[config.mk]
export PLATFORM = ihp-sg13g2
export DESIGN_NAME = multicycle_controller
export DESIGN_NICKNAME = d
export VERILOG_FILES = /design/src/rtl/multicycle_controller.sv
export SDC_FILE = /design/constraint.sdc
export NUM_CORES = 1
export LEC_CHECK = 0
export BUFFER_PORTS_ARGS = -buffer_cell sg13g2_buf_2
export CORE_AREA = 30 30 93 96
export DETAILED_ROUTE_END_ITERATION = 7
export DIE_AREA = 0 0 123 126
export SLEW_MARGIN = 20
export SYNTH_ARGS = -nofsm -noshare
export SYNTH_HDL_FRONTEND = slang
export SYNTH_SLANG_ARGS = --single-unit
[constraint.sdc]
create_clock -name clk -period 1 [get_ports clk]
set_input_delay 0.15 -clock clk [delete_from_list [all_inputs] [get_ports clk]]
set_output_delay 0.15 -clock clk [all_outputs]
set_load 0.005 [all_outputs]
[src/rtl/multicycle_controller.sv]
// ---------------------------------------------------------------------------
// multicycle_controller
//
// Control unit for the multicycle 8-bit data / 16-bit instruction CPU.
// Each instruction is stepped through FETCH / DECODE / EXEC / MEM / WB.
// Every datapath control signal is decoded combinationally from the current
// state and the opcode latched in DECODE. The controller also makes the
// branch decision (pcsrc = branch & zero) so the datapath needs no branch
// logic of its own.
//
// Build option:
//   CTRL_TRAP_EN  defined   : an undefined opcode sends the FSM to TRAP, a
//                             terminal state that drives illegal=1.
//                 undefined : an undefined opcode retires as a NOP (PC+2
//                             from DECODE); illegal is constant 0.
//
// Ports:
//   clk         in   rising-edge system clock
//   reset       in   synchronous, active-high reset
//   instr[15:0] in   instruction register (valid from DECODE onward)
//   zero        in   ALU zero flag
//   mem_ready   in   memory completes the current access this cycle
//   mem_req     out  memory access request
//   mem_we      out  write access (store)
//   mem_iord    out  address select: 0 = pc, 1 = aluout
//   irwrite     out  load instruction register from readdata
//   pcen        out  PC write enable (one pulse per retired instruction)
//   pcsrc       out  select branch target
//   jump        out  select jump target
//   memtoreg    out  writeback selects readdata
//   alusrc      out  ALU B selects sign-extended immediate
//   regdst      out  destination register is instr[7:6]
//   regwrite    out  register file write enable
//   alucontrol  out  ALU operation
//   halted      out  HALT executed
//   illegal     out  undefined opcode trapped
// ---------------------------------------------------------------------------
module multicycle_controller #(
  parameter int OPW = 4,
  parameter int FW  = 3
) (
  input  logic        clk,
  input  logic        reset,
  input  logic [15:0] instr,
  input  logic        zero,
  input  logic        mem_ready,
  output logic        mem_req,
  output logic        mem_we,
  output logic        mem_iord,
  output logic        irwrite,
  output logic        pcen,
  output logic        pcsrc,
  output logic        jump,
  output logic        memtoreg,
  output logic        alusrc,
  output logic        regdst,
  output logic        regwrite,
  output logic [2:0]  alucontrol,
  output logic        halted,
  output logic        illegal
);

  localparam logic [OPW-1:0] OP_RTYPE = OPW'(4'b0000);
  localparam logic [OPW-1:0] OP_LW    = OPW'(4'b0001);
  localparam logic [OPW-1:0] OP_SW    = OPW'(4'b0010);
  localparam logic [OPW-1:0] OP_BEQ   = OPW'(4'b0011);
  localparam logic [OPW-1:0] OP_ADDI  = OPW'(4'b0100);
  localparam logic [OPW-1:0] OP_J     = OPW'(4'b0101);
  localparam logic [OPW-1:0] OP_HALT  = OPW'(4'b1111);

  localparam logic [2:0] ALU_ADD = 3'b010;
  localparam logic [2:0] ALU_SUB = 3'b110;

  typedef enum logic [2:0] {
    S_FETCH,
    S_DECODE,
    S_EXEC,
    S_MEM,
    S_WB,
    S_HALT,
    S_TRAP
  } state_t;

  state_t         state_reg;
  logic [OPW-1:0] opcode_reg;
  logic [OPW-1:0] instr_op;
  logic           instr_op_defined;
  logic [2:0]     exec_alu;

  // Instruction bits between opcode and funct are consumed by the datapath.
  logic unused_instr_bits;
  assign unused_instr_bits = ^instr[15-OPW:FW];

  // DECODE looks at the live instruction register; later states use the
  // opcode captured in DECODE.
  assign instr_op = instr[15 -: OPW];

  always_comb begin
    case (instr_op)
      OP_RTYPE, OP_LW, OP_SW, OP_BEQ, OP_ADDI, OP_J, OP_HALT:
        instr_op_defined = 1'b1;
      default:
        instr_op_defined = 1'b0;
    endcase
  end

  always_comb begin
    case (opcode_reg)
      OP_RTYPE: exec_alu = instr[FW-1:0];
      OP_BEQ:   exec_alu = ALU_SUB;
      default:  exec_alu = ALU_ADD;
    endcase
  end

  // -------------------------------------------------------------------------
  // State register and opcode latch
  // -------------------------------------------------------------------------
  always_ff @(posedge clk) begin
    if (reset) begin
      state_reg  <= S_FETCH;
      opcode_reg <= '0;
    end else begin
      case (state_reg)
        S_FETCH: begin
          if (mem_ready) state_reg <= S_DECODE;
        end
        S_DECODE: begin
          opcode_reg <= instr_op;
          if (instr_op == OP_J) begin
            state_reg <= S_FETCH;
          end else if (instr_op == OP_HALT) begin
            state_reg <= S_HALT;
          end else if (instr_op_defined) begin
            state_reg <= S_EXEC;
          end else begin
`ifdef CTRL_TRAP_EN
            state_reg <= S_TRAP;
`else
            state_reg <= S_FETCH;
`endif
          end
        end
        S_EXEC: begin
          case (opcode_reg)
            OP_BEQ:       state_reg <= S_FETCH;
            OP_LW, OP_SW: state_reg <= S_MEM;
            default:      state_reg <= S_WB;
          endcase
        end
        S_MEM: begin
          if (mem_ready) state_reg <= (opcode_reg == OP_SW) ? S_FETCH : S_WB;
        end
        S_WB:    state_reg <= S_FETCH;
        S_HALT:  state_reg <= S_HALT;
        S_TRAP:  state_reg <= S_TRAP;
        default: state_reg <= S_FETCH;
      endcase
    end
  end

  // -------------------------------------------------------------------------
  // Output decode. Reset forces every output low so an aborted instruction
  // cannot write the register file, the PC or memory during the reset cycle.
  // -------------------------------------------------------------------------
  always_comb begin
    mem_req    = 1'b0;
    mem_we     = 1'b0;
    mem_iord   = 1'b0;
    irwrite    = 1'b0;
    pcen       = 1'b0;
    pcsrc      = 1'b0;
    jump       = 1'b0;
    memtoreg   = 1'b0;
    alusrc     = 1'b0;
    regdst     = 1'b0;
    regwrite   = 1'b0;
    alucontrol = 3'b000;
    halted     = 1'b0;
    illegal    = 1'b0;
    if (!reset) begin
      case (state_reg)
        S_FETCH: begin
          mem_req = 1'b1;
          irwrite = mem_ready;
        end
        S_DECODE: begin
          if (instr_op == OP_J) begin
            jump = 1'b1;
            pcen = 1'b1;
          end
`ifndef CTRL_TRAP_EN
          // Undefined opcode retires here as a NOP.
          if (!instr_op_defined) pcen = 1'b1;
`endif
        end
        S_EXEC: begin
          alucontrol = exec_alu;
          case (opcode_reg)
            OP_BEQ: begin
              pcen  = 1'b1;
              pcsrc = zero;
            end
            OP_LW, OP_SW, OP_ADDI: alusrc = 1'b1;
            default: ;
          endcase
        end
        S_MEM: begin
          // Address and ALU controls held steady for the whole access.
          mem_req    = 1'b1;
          mem_iord   = 1'b1;
          alusrc     = 1'b1;
          alucontrol = ALU_ADD;
          mem_we     = (opcode_reg == OP_SW);
          pcen       = (opcode_reg == OP_SW) && mem_ready;
        end
        S_WB: begin
          regwrite = 1'b1;
          pcen     = 1'b1;
          memtoreg = (opcode_reg == OP_LW);
          regdst   = (opcode_reg == OP_RTYPE);
          alusrc   = (opcode_reg == OP_ADDI);
        end
        S_HALT: begin
          halted = 1'b1;
        end
        S_TRAP: begin
`ifdef CTRL_TRAP_EN
          illegal = 1'b1;
`endif
        end
        default: ;
      endcase
    end
  end

endmodule

==> impl_metrics.ini, run 1 <==
[cts]
cts_hold_buf = 0
clkTransAtPathRegs_ns = 0.05
clock_path_buffers = 2
h-tree-depth = 1
clk_latency_ns = 0.15
cts_buffers = 3
clock-sinks = 7
clockRootBuffer = buf_2
tritoncts = done

[setup_path]
critPathCaptureType = output port
criticalPathCategory = flop to output port
start_kind = flop
rrSetupSlack_ns = 0.04
cp_slowest_cell = dfrbpq_2
critPathArrivalTime_ns = 0.92
cp.required_ns = 0.85
reg2reg_depth = 7
path_cells = nand2b_2 -> buf_1 -> nor3_2 -> and3_1 -> buf_2
max_stage_delay_ns = 0.22
r2r-start = state_reg[2]
cp_max_fo = 8
timing.rr.end = state_reg[1]

[detailed_routing]
postRouteAntennaNets = 0
metal2_length_microns = 2210
first_pass_iters = 4
wl_per_cell_microns = 24.3
via_per_inst = 5.98
route.metal4.wl_microns = 165
drt-initial-drc-count = 93
route.detailed.drc = 0
finalWirelength_microns = 3950
vias = 974
wl_metal3_microns = 1580

[yosys]
ys_types = 32
ys_ff_latch = 7
yosys_warnings = 1
synth_flop_cell = dfrbpq_1
synthDominantCellAreaShare = 0.255
synth_most_common_cell = a21oi_1
synthTopCellsByArea = dfrbpq_1, a21oi_1, o21ai_1
ys_seq_area_frac = 0.255
syn_area_sq_um = 1340
synthTopCellsByCount = a21oi_1, nor2_1, o21ai_1
syn_avg_cell_area_sq_um = 12.4
synthCells = 108
yosys.area.top_type = dfrbpq_1

[hold_path]
holdPathEnd = opcode_reg[0]
hp-class = input pin to flop
worstHoldPathCells = 3
hold_start = instr[12]

[timing]
drv_fanout = 0
relSlewSlack = 0.930
fmax_ghz = 0.935
hold_violations = 0
tightest_slew_ns = 0.176
drv_slew = 0
layout_setup_ws_ns = -0.0695
period_minus_slack_ns = 1.07
finalClockSkew_ns = 0.00350
finalSetupViolations = 12
rsz0062_at_grt = yes
timing.final.crit_share = 1.07

[power]
ir_worst_vdd_uv = 3600
finalPower_uw = 785
power_leakage_uw = 0.142
power.density_nw_per_um2 = 423

[floorplanning]
initial_core_util = 0.335
dieArea_sq_um = 15500
pin_count = 36
die_w_microns = 123
die_h_microns = 126
row_count = 17
coreArea_sq_um = 4010
nWellTaps = 0

[grt]
overflow = 0
track_usage = 0.0334
grt_pass1_vias = 889
antenna_found_initial = 0
grt_pass1_wl_microns = 5750
grt_max_degree = 9

[layout]
seqCellArea_sq_um = 356
drive_gt1_frac = 0.380
post-route-util = 0.462
postLayoutCellArea_sq_um = 1850
n_fill_cell = 268
largest_reg_flops = 4
layout.nets = 184
multi_input_area_sq_um = 880
area_growth_pct = 38.1
n_antenna_cell = 0

[job]
maxCapViolCount = 0

[status]
violations = negative setup slack
status = complete, but fails checks

[place]
post_dp_cell_area_sq_um = 1620
place.detailed.hpwl_microns = 2990
io_buffer_count = 25
place.gp.congestion = 0.525
-- through the flow --
step,setup WS (ns),hold slack [ns],setup TNS (ns),instances
floorplan,0.170,0.256,0,114
global placement,0.0377,0.350,0,147
detailed placement,0.0123,0.353,0,147
CTS,-0.0618,0.184,-0.438,159
global route,-0.140,0.184,-1.39,163
finish,-0.0695,0.188,-0.455,163
-- critical path, delay by kind of cell (launching register included) --
| kind | cells | cell delay, ns |
|---|---|---|
| AND/OR/NAND/NOR | 3 | 0.37 |
| flip-flops | 1 | 0.22 |
| buffers and inverters | 2 | 0.18 |
-- how the worst max path moves through the flow --
stage | start | endpoint | slack, ns | cells past startpoint
after floorplan | state_reg[0] | pcen | 0.17 | 4
after global placement | instr[15] | pcen | 0.04 | 6
after detailed placement | state_reg[2] | pcen | 0.01 | 5
after CTS | state_reg[2] | mem_we | -0.06 | 5
after global routing | state_reg[2] | alusrc | -0.14 | 5
final | state_reg[2] | mem_we | -0.07 | 5
-- where the power goes --
part           switching (uW)  total [uW]  internal, uW
clock network            65.6         128          62.2
logic                     121         234           113
registers                17.4         423           405
total                     204         785           581
-- area by class of cell --
cell class              count  area share
flip-flops and latches      7       0.192
repair buffers             51       0.260
clock inverters             1     0.00294
tie cells                   8      0.0313
inverters                   8      0.0245
clock buffers               3      0.0147
multi-input cells          85       0.475
-- cells in the final DEF (no fill, tap or decap), types with 2 or more instances in the layout --
cell type / n
inv_1: 8
nand2b_2: 2
o21ai_1: 10
nand2_2: 2
and3_1: 2
nor4_1: 3
nand2_1: 4
nor2b_1: 3
nor3_1: 3
a21o_1: 4
tiehi: 7
nor2_2: 6
buf_1: 16
nand4_1: 2
nor3_2: 3
or2_1: 5
buf_2: 34
nand2b_1: 4
nand3b_1: 2
nor2_1: 7
buf_8: 3
a21oi_1: 14
dfrbpq_2: 7
-- layer usage --
metal / track usage / up-vias / part of all wire
Metal1: - / 479 / -
Metal2: 0.0965 / 462 / 0.56
Metal3: 0.0441 / 33 / 0.40
Metal4: 0 / 0 / 0.042
Metal5: 0 / - / 0
-- logic make-up after synthesis --
logic type / after synthesis / share of synthesized area
other: 2 / 0.0108
buffers and inverters: 14 / 0.103
AO/OA/AOI/OAI: 30 / 0.219
AND/OR/NAND/NOR: 53 / 0.391
XOR/XNOR: 2 / 0.0216
flip-flops: 7 / 0.255
-- what timing repair did --
action / CTS / global route
resized for setup: 19 / 10
pin swaps: 6 / 10
setup buffers: 8 / 4
endpoints found under the setup margin: 13 / 15
(Power assumes the default switching activity.)
==> inputs of run 2 (changes only) <==
--- a/config.mk
+++ b/config.mk
@@ -5,10 +5,12 @@
 export SDC_FILE = /design/constraint.sdc
 export NUM_CORES = 1
 export LEC_CHECK = 0
-export BUFFER_PORTS_ARGS = -buffer_cell sg13g2_buf_2
 export CORE_AREA = 30 30 93 96
 export DETAILED_ROUTE_END_ITERATION = 7
 export DIE_AREA = 0 0 123 126
+export DONT_BUFFER_PORTS = 1
+export GPL_TIMING_DRIVEN = 0
+export SETUP_SLACK_MARGIN = 0.15
 export SLEW_MARGIN = 20
 export SYNTH_ARGS = -nofsm -noshare
 export SYNTH_HDL_FRONTEND = slang
==> run 2 against run 1 <==
Effect of this change: flip-flop and latch count stayed put; cell area hardly changed; first-iteration DRC count is 55% lower; via count is 11% lower; wire length is 1.6% lower; highest routed layer unchanged; critical endpoint is now alucontrol[0]; critical path depth is 2 higher; the flow still finishes with violations (negative setup slack); clock skew is 0.0020 ns higher.
==> impl_metrics.ini, run 2 (synthesis gave the netlist of run 1 again) <==
[place]
post_dp_cell_area_sq_um = 1420
place.detailed.hpwl_microns = 2820
io_buffer_count = 0
dp_cells = 119
place.gp.congestion = 0.548

[setup_path]
path_buf_inv = 3
criticalPathCategory = flop to output port
path_cells = buf_8 -> buf_16 -> nand2b_2 -> buf_8 -> nor2_2 -> nand2_2 -> nor3_2
cp.required_ns = 0.85
cp_max_fo = 5
critPathCaptureType = output port
crit_family = simple AND/OR/NAND/NOR gates
cp_slowest_cell = dfrbpq_2
max_stage_delay_ns = 0.20
critPathArrivalTime_ns = 1.02
start_kind = flop
crit_top_cell = buf_8

[timing]
timing.final.crit_share = 1.17
rsz0062_at_grt = yes
finalSetupViolations = 14
fmax_ghz = 0.856
relSlewSlack = 0.912
drv_fanout = 0
hold_violations = 0
tightest_slew_ns = 0.220
period_minus_slack_ns = 1.17
layout_setup_ws_ns = -0.168
drv_slew = 0
finalClockSkew_ns = 0.00553
hold_slack_ns = 0.106

[floorplanning]
coreArea_sq_um = 4010
dieArea_sq_um = 15500
nWellTaps = 0
initial_core_util = 0.335
die_h_microns = 126
row_count = 17
die_w_microns = 123
pin_count = 36

[cts]
clockRootBuffer = buf_2
cts_buffers = 3
clock-sinks = 7
clk_latency_ns = 0.15
h-tree-depth = 1
clkTransAtPathRegs_ns = 0.06
tritoncts = done
cts_hold_buf = 0
clock_path_buffers = 2

[detailed_routing]
finalWirelength_microns = 3890
drt-initial-drc-count = 42
vias = 866
metal2_length_microns = 2160
wl_per_cell_microns = 28.4
route.detailed.drc = 0
first_pass_iters = 4
route.metal4.wl_microns = 81
wl_metal3_microns = 1650
postRouteAntennaNets = 0
via_per_inst = 6.32

[power]
power_leakage_uw = 0.146
seq_power_share = 0.546
intPower_uw = 567
power.density_nw_per_um2 = 415
clkPwrFrac = 0.173
p_comb_frac = 0.281
p_sw_uw = 203
finalPower_uw = 770
ir_worst_vdd_uv = 2110
switching_share = 0.263

[grt]
grt_max_degree = 9
antenna_found_initial = 0
grt_pass1_vias = 820
overflow = 0
grt_pass1_wl_microns = 5610
track_usage = 0.0325

[layout]
layout.nets = 158
n_antenna_cell = 0
n_fill_cell = 253
layout_commonest_cell = buf_1
seqCellArea_sq_um = 350
postLayoutCellArea_sq_um = 1850
area_growth_pct = 38.0
largest_reg_flops = 4
multi_input_area_sq_um = 962
final_cell_mix = buf_1, a21oi_1, o21ai_1
drive_gt1_frac = 0.372
instances_no_fill = 137

[job]
maxCapViolCount = 0

[hold_path]
hp-class = input pin to flop

[status]
status = complete, but fails checks
violations = negative setup slack
==> run 2: changes by cell type in the layout (fill, tap and decap cells not counted), sizes merged <==
cell | before | now
buf | 54 | 28
==> run 2: path summary, 6_finish.rpt <==
path	start	endpoint	slack [ns]	cells after the start
hold / removal	instr[14]	opcode_reg[2]	0.11	2
setup / recovery	state_reg[2]	alucontrol[0]	-0.17	7
setup reg to reg	state_reg[1]	opcode_reg[3]	-0.02	8
hold reg to reg	opcode_reg[0]	opcode_reg[0]	0.38	2
==> run 2: what timing repair did <==
action | CTS | global route
endpoints found under the setup margin | 22 | 22
pin swaps | 16 | 15
gates resized for setup | 31 | 17
gates cloned | 0 | 0
setup buffers | 12 | 2
==> run 2: cell type report <==
class | count | share of cell area
multi-input combinational | 85 | 0.519
sequential | 7 | 0.189
timing repair buffer | 19 | 0.167
buffer | 6 | 0.0509
tie | 8 | 0.0313
inverter | 8 | 0.0245
clock buffer | 3 | 0.0147
clock inverter | 1 | 0.00294
==> run 2: power groups by stage <==
stage	combinational, uW	clock, uW	sequential, uW
finish	216	133	420
detailed placement	153	0	421
floorplan	125	0	417
CTS	192	137	417
global route	236	146	421
global placement	147	0	421
==> run 2: per-layer routing <==
metal	track usage	share of wire	up-vias
Metal5	0	0	-
Metal3	0.0477	0.42	24
Metal2	0.0872	0.55	416
Metal1	-	-	426
Metal4	0	0.021	0
==> run 2: metrics by stage <==
stage | util | setup slack [ns] | TNS, ns
4_1_cts | 0.434 | -0.169 | -1.60
6_report | 0.462 | -0.168 | -1.51
3_3_place_gp | 0.346 | 0.0485 | 0
2_1_floorplan | - | 0.170 | 0
5_1_grt | 0.462 | -0.222 | -2.48
3_5_place_dp | 0.355 | -0.292 | -1.82
==> inputs of run 3 (changes only) <==
--- a/config.mk
+++ b/config.mk
@@ -5,10 +5,11 @@
 export SDC_FILE = /design/constraint.sdc
 export NUM_CORES = 1
 export LEC_CHECK = 0
+export BUFFER_PORTS_ARGS = -buffer_cell sg13g2_buf_2
+export CAP_MARGIN = 5
 export CORE_AREA = 30 30 93 96
 export DETAILED_ROUTE_END_ITERATION = 7
 export DIE_AREA = 0 0 123 126
-export DONT_BUFFER_PORTS = 1
 export GPL_TIMING_DRIVEN = 0
 export SETUP_SLACK_MARGIN = 0.15
 export SLEW_MARGIN = 20
==> run 3 against run 2 <==
Effect of this change: the flow still finishes with violations (negative setup slack); non-clock buffer count up 42; clock-buffer cell count unchanged; power rose by 9.0%; maximum frequency down 2.8%; hold slack improved by 0.091 ns; global-route usage increased by 0.41 points; cell count is 31% higher; first-iteration DRC count is 110% higher; utilization grew 9.5 points; critical path type unchanged; largest cell class unchanged; largest power group unchanged; highest routed layer is now Metal5.
==> impl_metrics.ini, run 3 (synthesis gave the netlist of run 1 again) <==
[detailed_routing]
via_per_inst = 6.13
route.detailed.drc = 0
wl_per_cell_microns = 26.1
wl_metal3_microns = 1840
postRouteAntennaNets = 0
route.metal4.wl_microns = 547
drt-initial-drc-count = 87
vias = 1097
finalWirelength_microns = 4670
metal2_length_microns = 2260
first_pass_iters = 4

[floorplanning]
row_count = 17
die_h_microns = 126
coreArea_sq_um = 4010
dieArea_sq_um = 15500
initial_core_util = 0.335
die_w_microns = 123
pin_count = 36
nWellTaps = 0

[place]
place.gp.congestion = 0.541
io_buffer_count = 25
place.detailed.hpwl_microns = 2910

[layout]
n_antenna_cell = 0
area_growth_pct = 66.4
largest_reg_flops = 4
final_cell_mix = buf_2, buf_1, a21oi_1
drive_gt1_frac = 0.408
post-route-util = 0.557
layout.nets = 200
layout_commonest_cell = buf_2

[setup_path]
r2r-start = state_reg[2]
max_stage_delay_ns = 0.20
critPathCaptureType = output port
rrSetupSlack_ns = -0.09
criticalPathCategory = flop to output port
cp_max_fo = 7
startpoint = state_reg[2]
cp_slowest_cell = dfrbpq_2
start_kind = flop
path_cells = buf_8 -> buf_16 -> nand2b_2 -> buf_1 -> nor3_2 -> and3_1 -> buf_2
critPathArrivalTime_ns = 1.05
cp.required_ns = 0.85

[hold_path]
hold_start = instr[12]
hp-class = input pin to flop

[grt]
grt_max_degree = 9
grt_pass1_wl_microns = 6320
overflow = 0
antenna_found_initial = 0
track_usage = 0.0365
grt_pass1_vias = 950

[cts]
tritoncts = done
h-tree-depth = 1
cts_buffers = 3
clkTransAtPathRegs_ns = 0.05
clock_path_buffers = 2
clock-sinks = 7
clockRootBuffer = buf_2
clk_latency_ns = 0.16

[power]
power_leakage_uw = 0.130
ir_worst_vdd_uv = 2490
power.density_nw_per_um2 = 375

[status]
violations = negative setup slack
status = complete, but fails checks

[timing]
timing.final.crit_share = 1.20
period_minus_slack_ns = 1.20
rsz0062_at_grt = yes
hold_violations = 0
drv_fanout = 0
finalSetupViolations = 20
drv_slew = 0
finalClockSkew_ns = 0.00317
tightest_slew_ns = 0.228
hold_slack_ns = 0.196
relSlewSlack = 0.909
fmax_ghz = 0.833
layout_setup_ws_ns = -0.201

[job]
maxCapViolCount = 0
==> run 3: cell types whose count changed in the layout (fill, tap and decap cells not counted), moves of 2 or more <==
cell,delta
buf_1,+16
buf_16,+3
buf_2,+28
buf_4,-2
buf_8,-3
nand2_1,+2
nand2_2,-2
nor4_1,+2
nor4_2,-2
==> run 3: what timing repair did <==
item,in CTS,in global routing
pin swaps,17,6
hold buffers,0,0
setup endpoints to repair,22,22
gates resized for setup,35,14
setup buffers,18,13
==> run 3: metrics by stage <==
stage | cells | power, uW | TNS (ns) | area (sq um) | setup slack (ns)
finish | 179 | 839 | -2.61 | 2230 | -0.201
global route | 179 | 877 | -4.03 | 2230 | -0.282
CTS | 166 | 800 | -2.07 | 2060 | -0.194
detailed placement | 144 | 602 | -2.20 | 1650 | -0.331
global placement | 139 | 595 | 0 | 1610 | 0.00878
floorplan | 114 | 542 | 0 | 1390 | 0.170
==> run 3: layout make-up <==
| cell class | instances | area [sq um] |
|---|---|---|
| Buffer | 6 | 131 |
| Clock buffer | 3 | 27.2 |
| Clock inverter | 1 | 5.44 |
| Fill cell | 231 | 1780 |
| Inverter | 8 | 45.4 |
| Multi-Input combinational cell | 85 | 936 |
| Sequential cell | 7 | 350 |
| Tie cell | 8 | 58.1 |
| Timing Repair Buffer | 61 | 680 |
==> run 3: worst max-delay path, delay by kind of cell, from the launching register on <==
family	cells	cell delay (ns)
and+or+nand+nor	3	0.36
DFF	1	0.20
buffers and inverters	4	0.33
==> run 3: worst paths after layout <==
path	to	cells past startpoint
min	opcode_reg[0]	3
min reg2reg	opcode_reg[0]	2
max reg2reg	state_reg[1]	9
max	mem_we	7
==> run 3: per-layer routing <==
metal,GRT usage,vias up,part of all wire
Metal4,0.00239,4,0.12
Metal3,0.0498,82,0.40
Metal1,-,508,-
Metal2,0.101,503,0.48
Metal5,0,-,0.0034
==> run 3: power by group <==
part / total [uW] / switching, uW / internal (uW)
Sequential: 419 / 16.0 / 403
Clock: 138 / 75.0 / 62.5
Combinational: 282 / 144 / 138
Total: 839 / 235 / 603
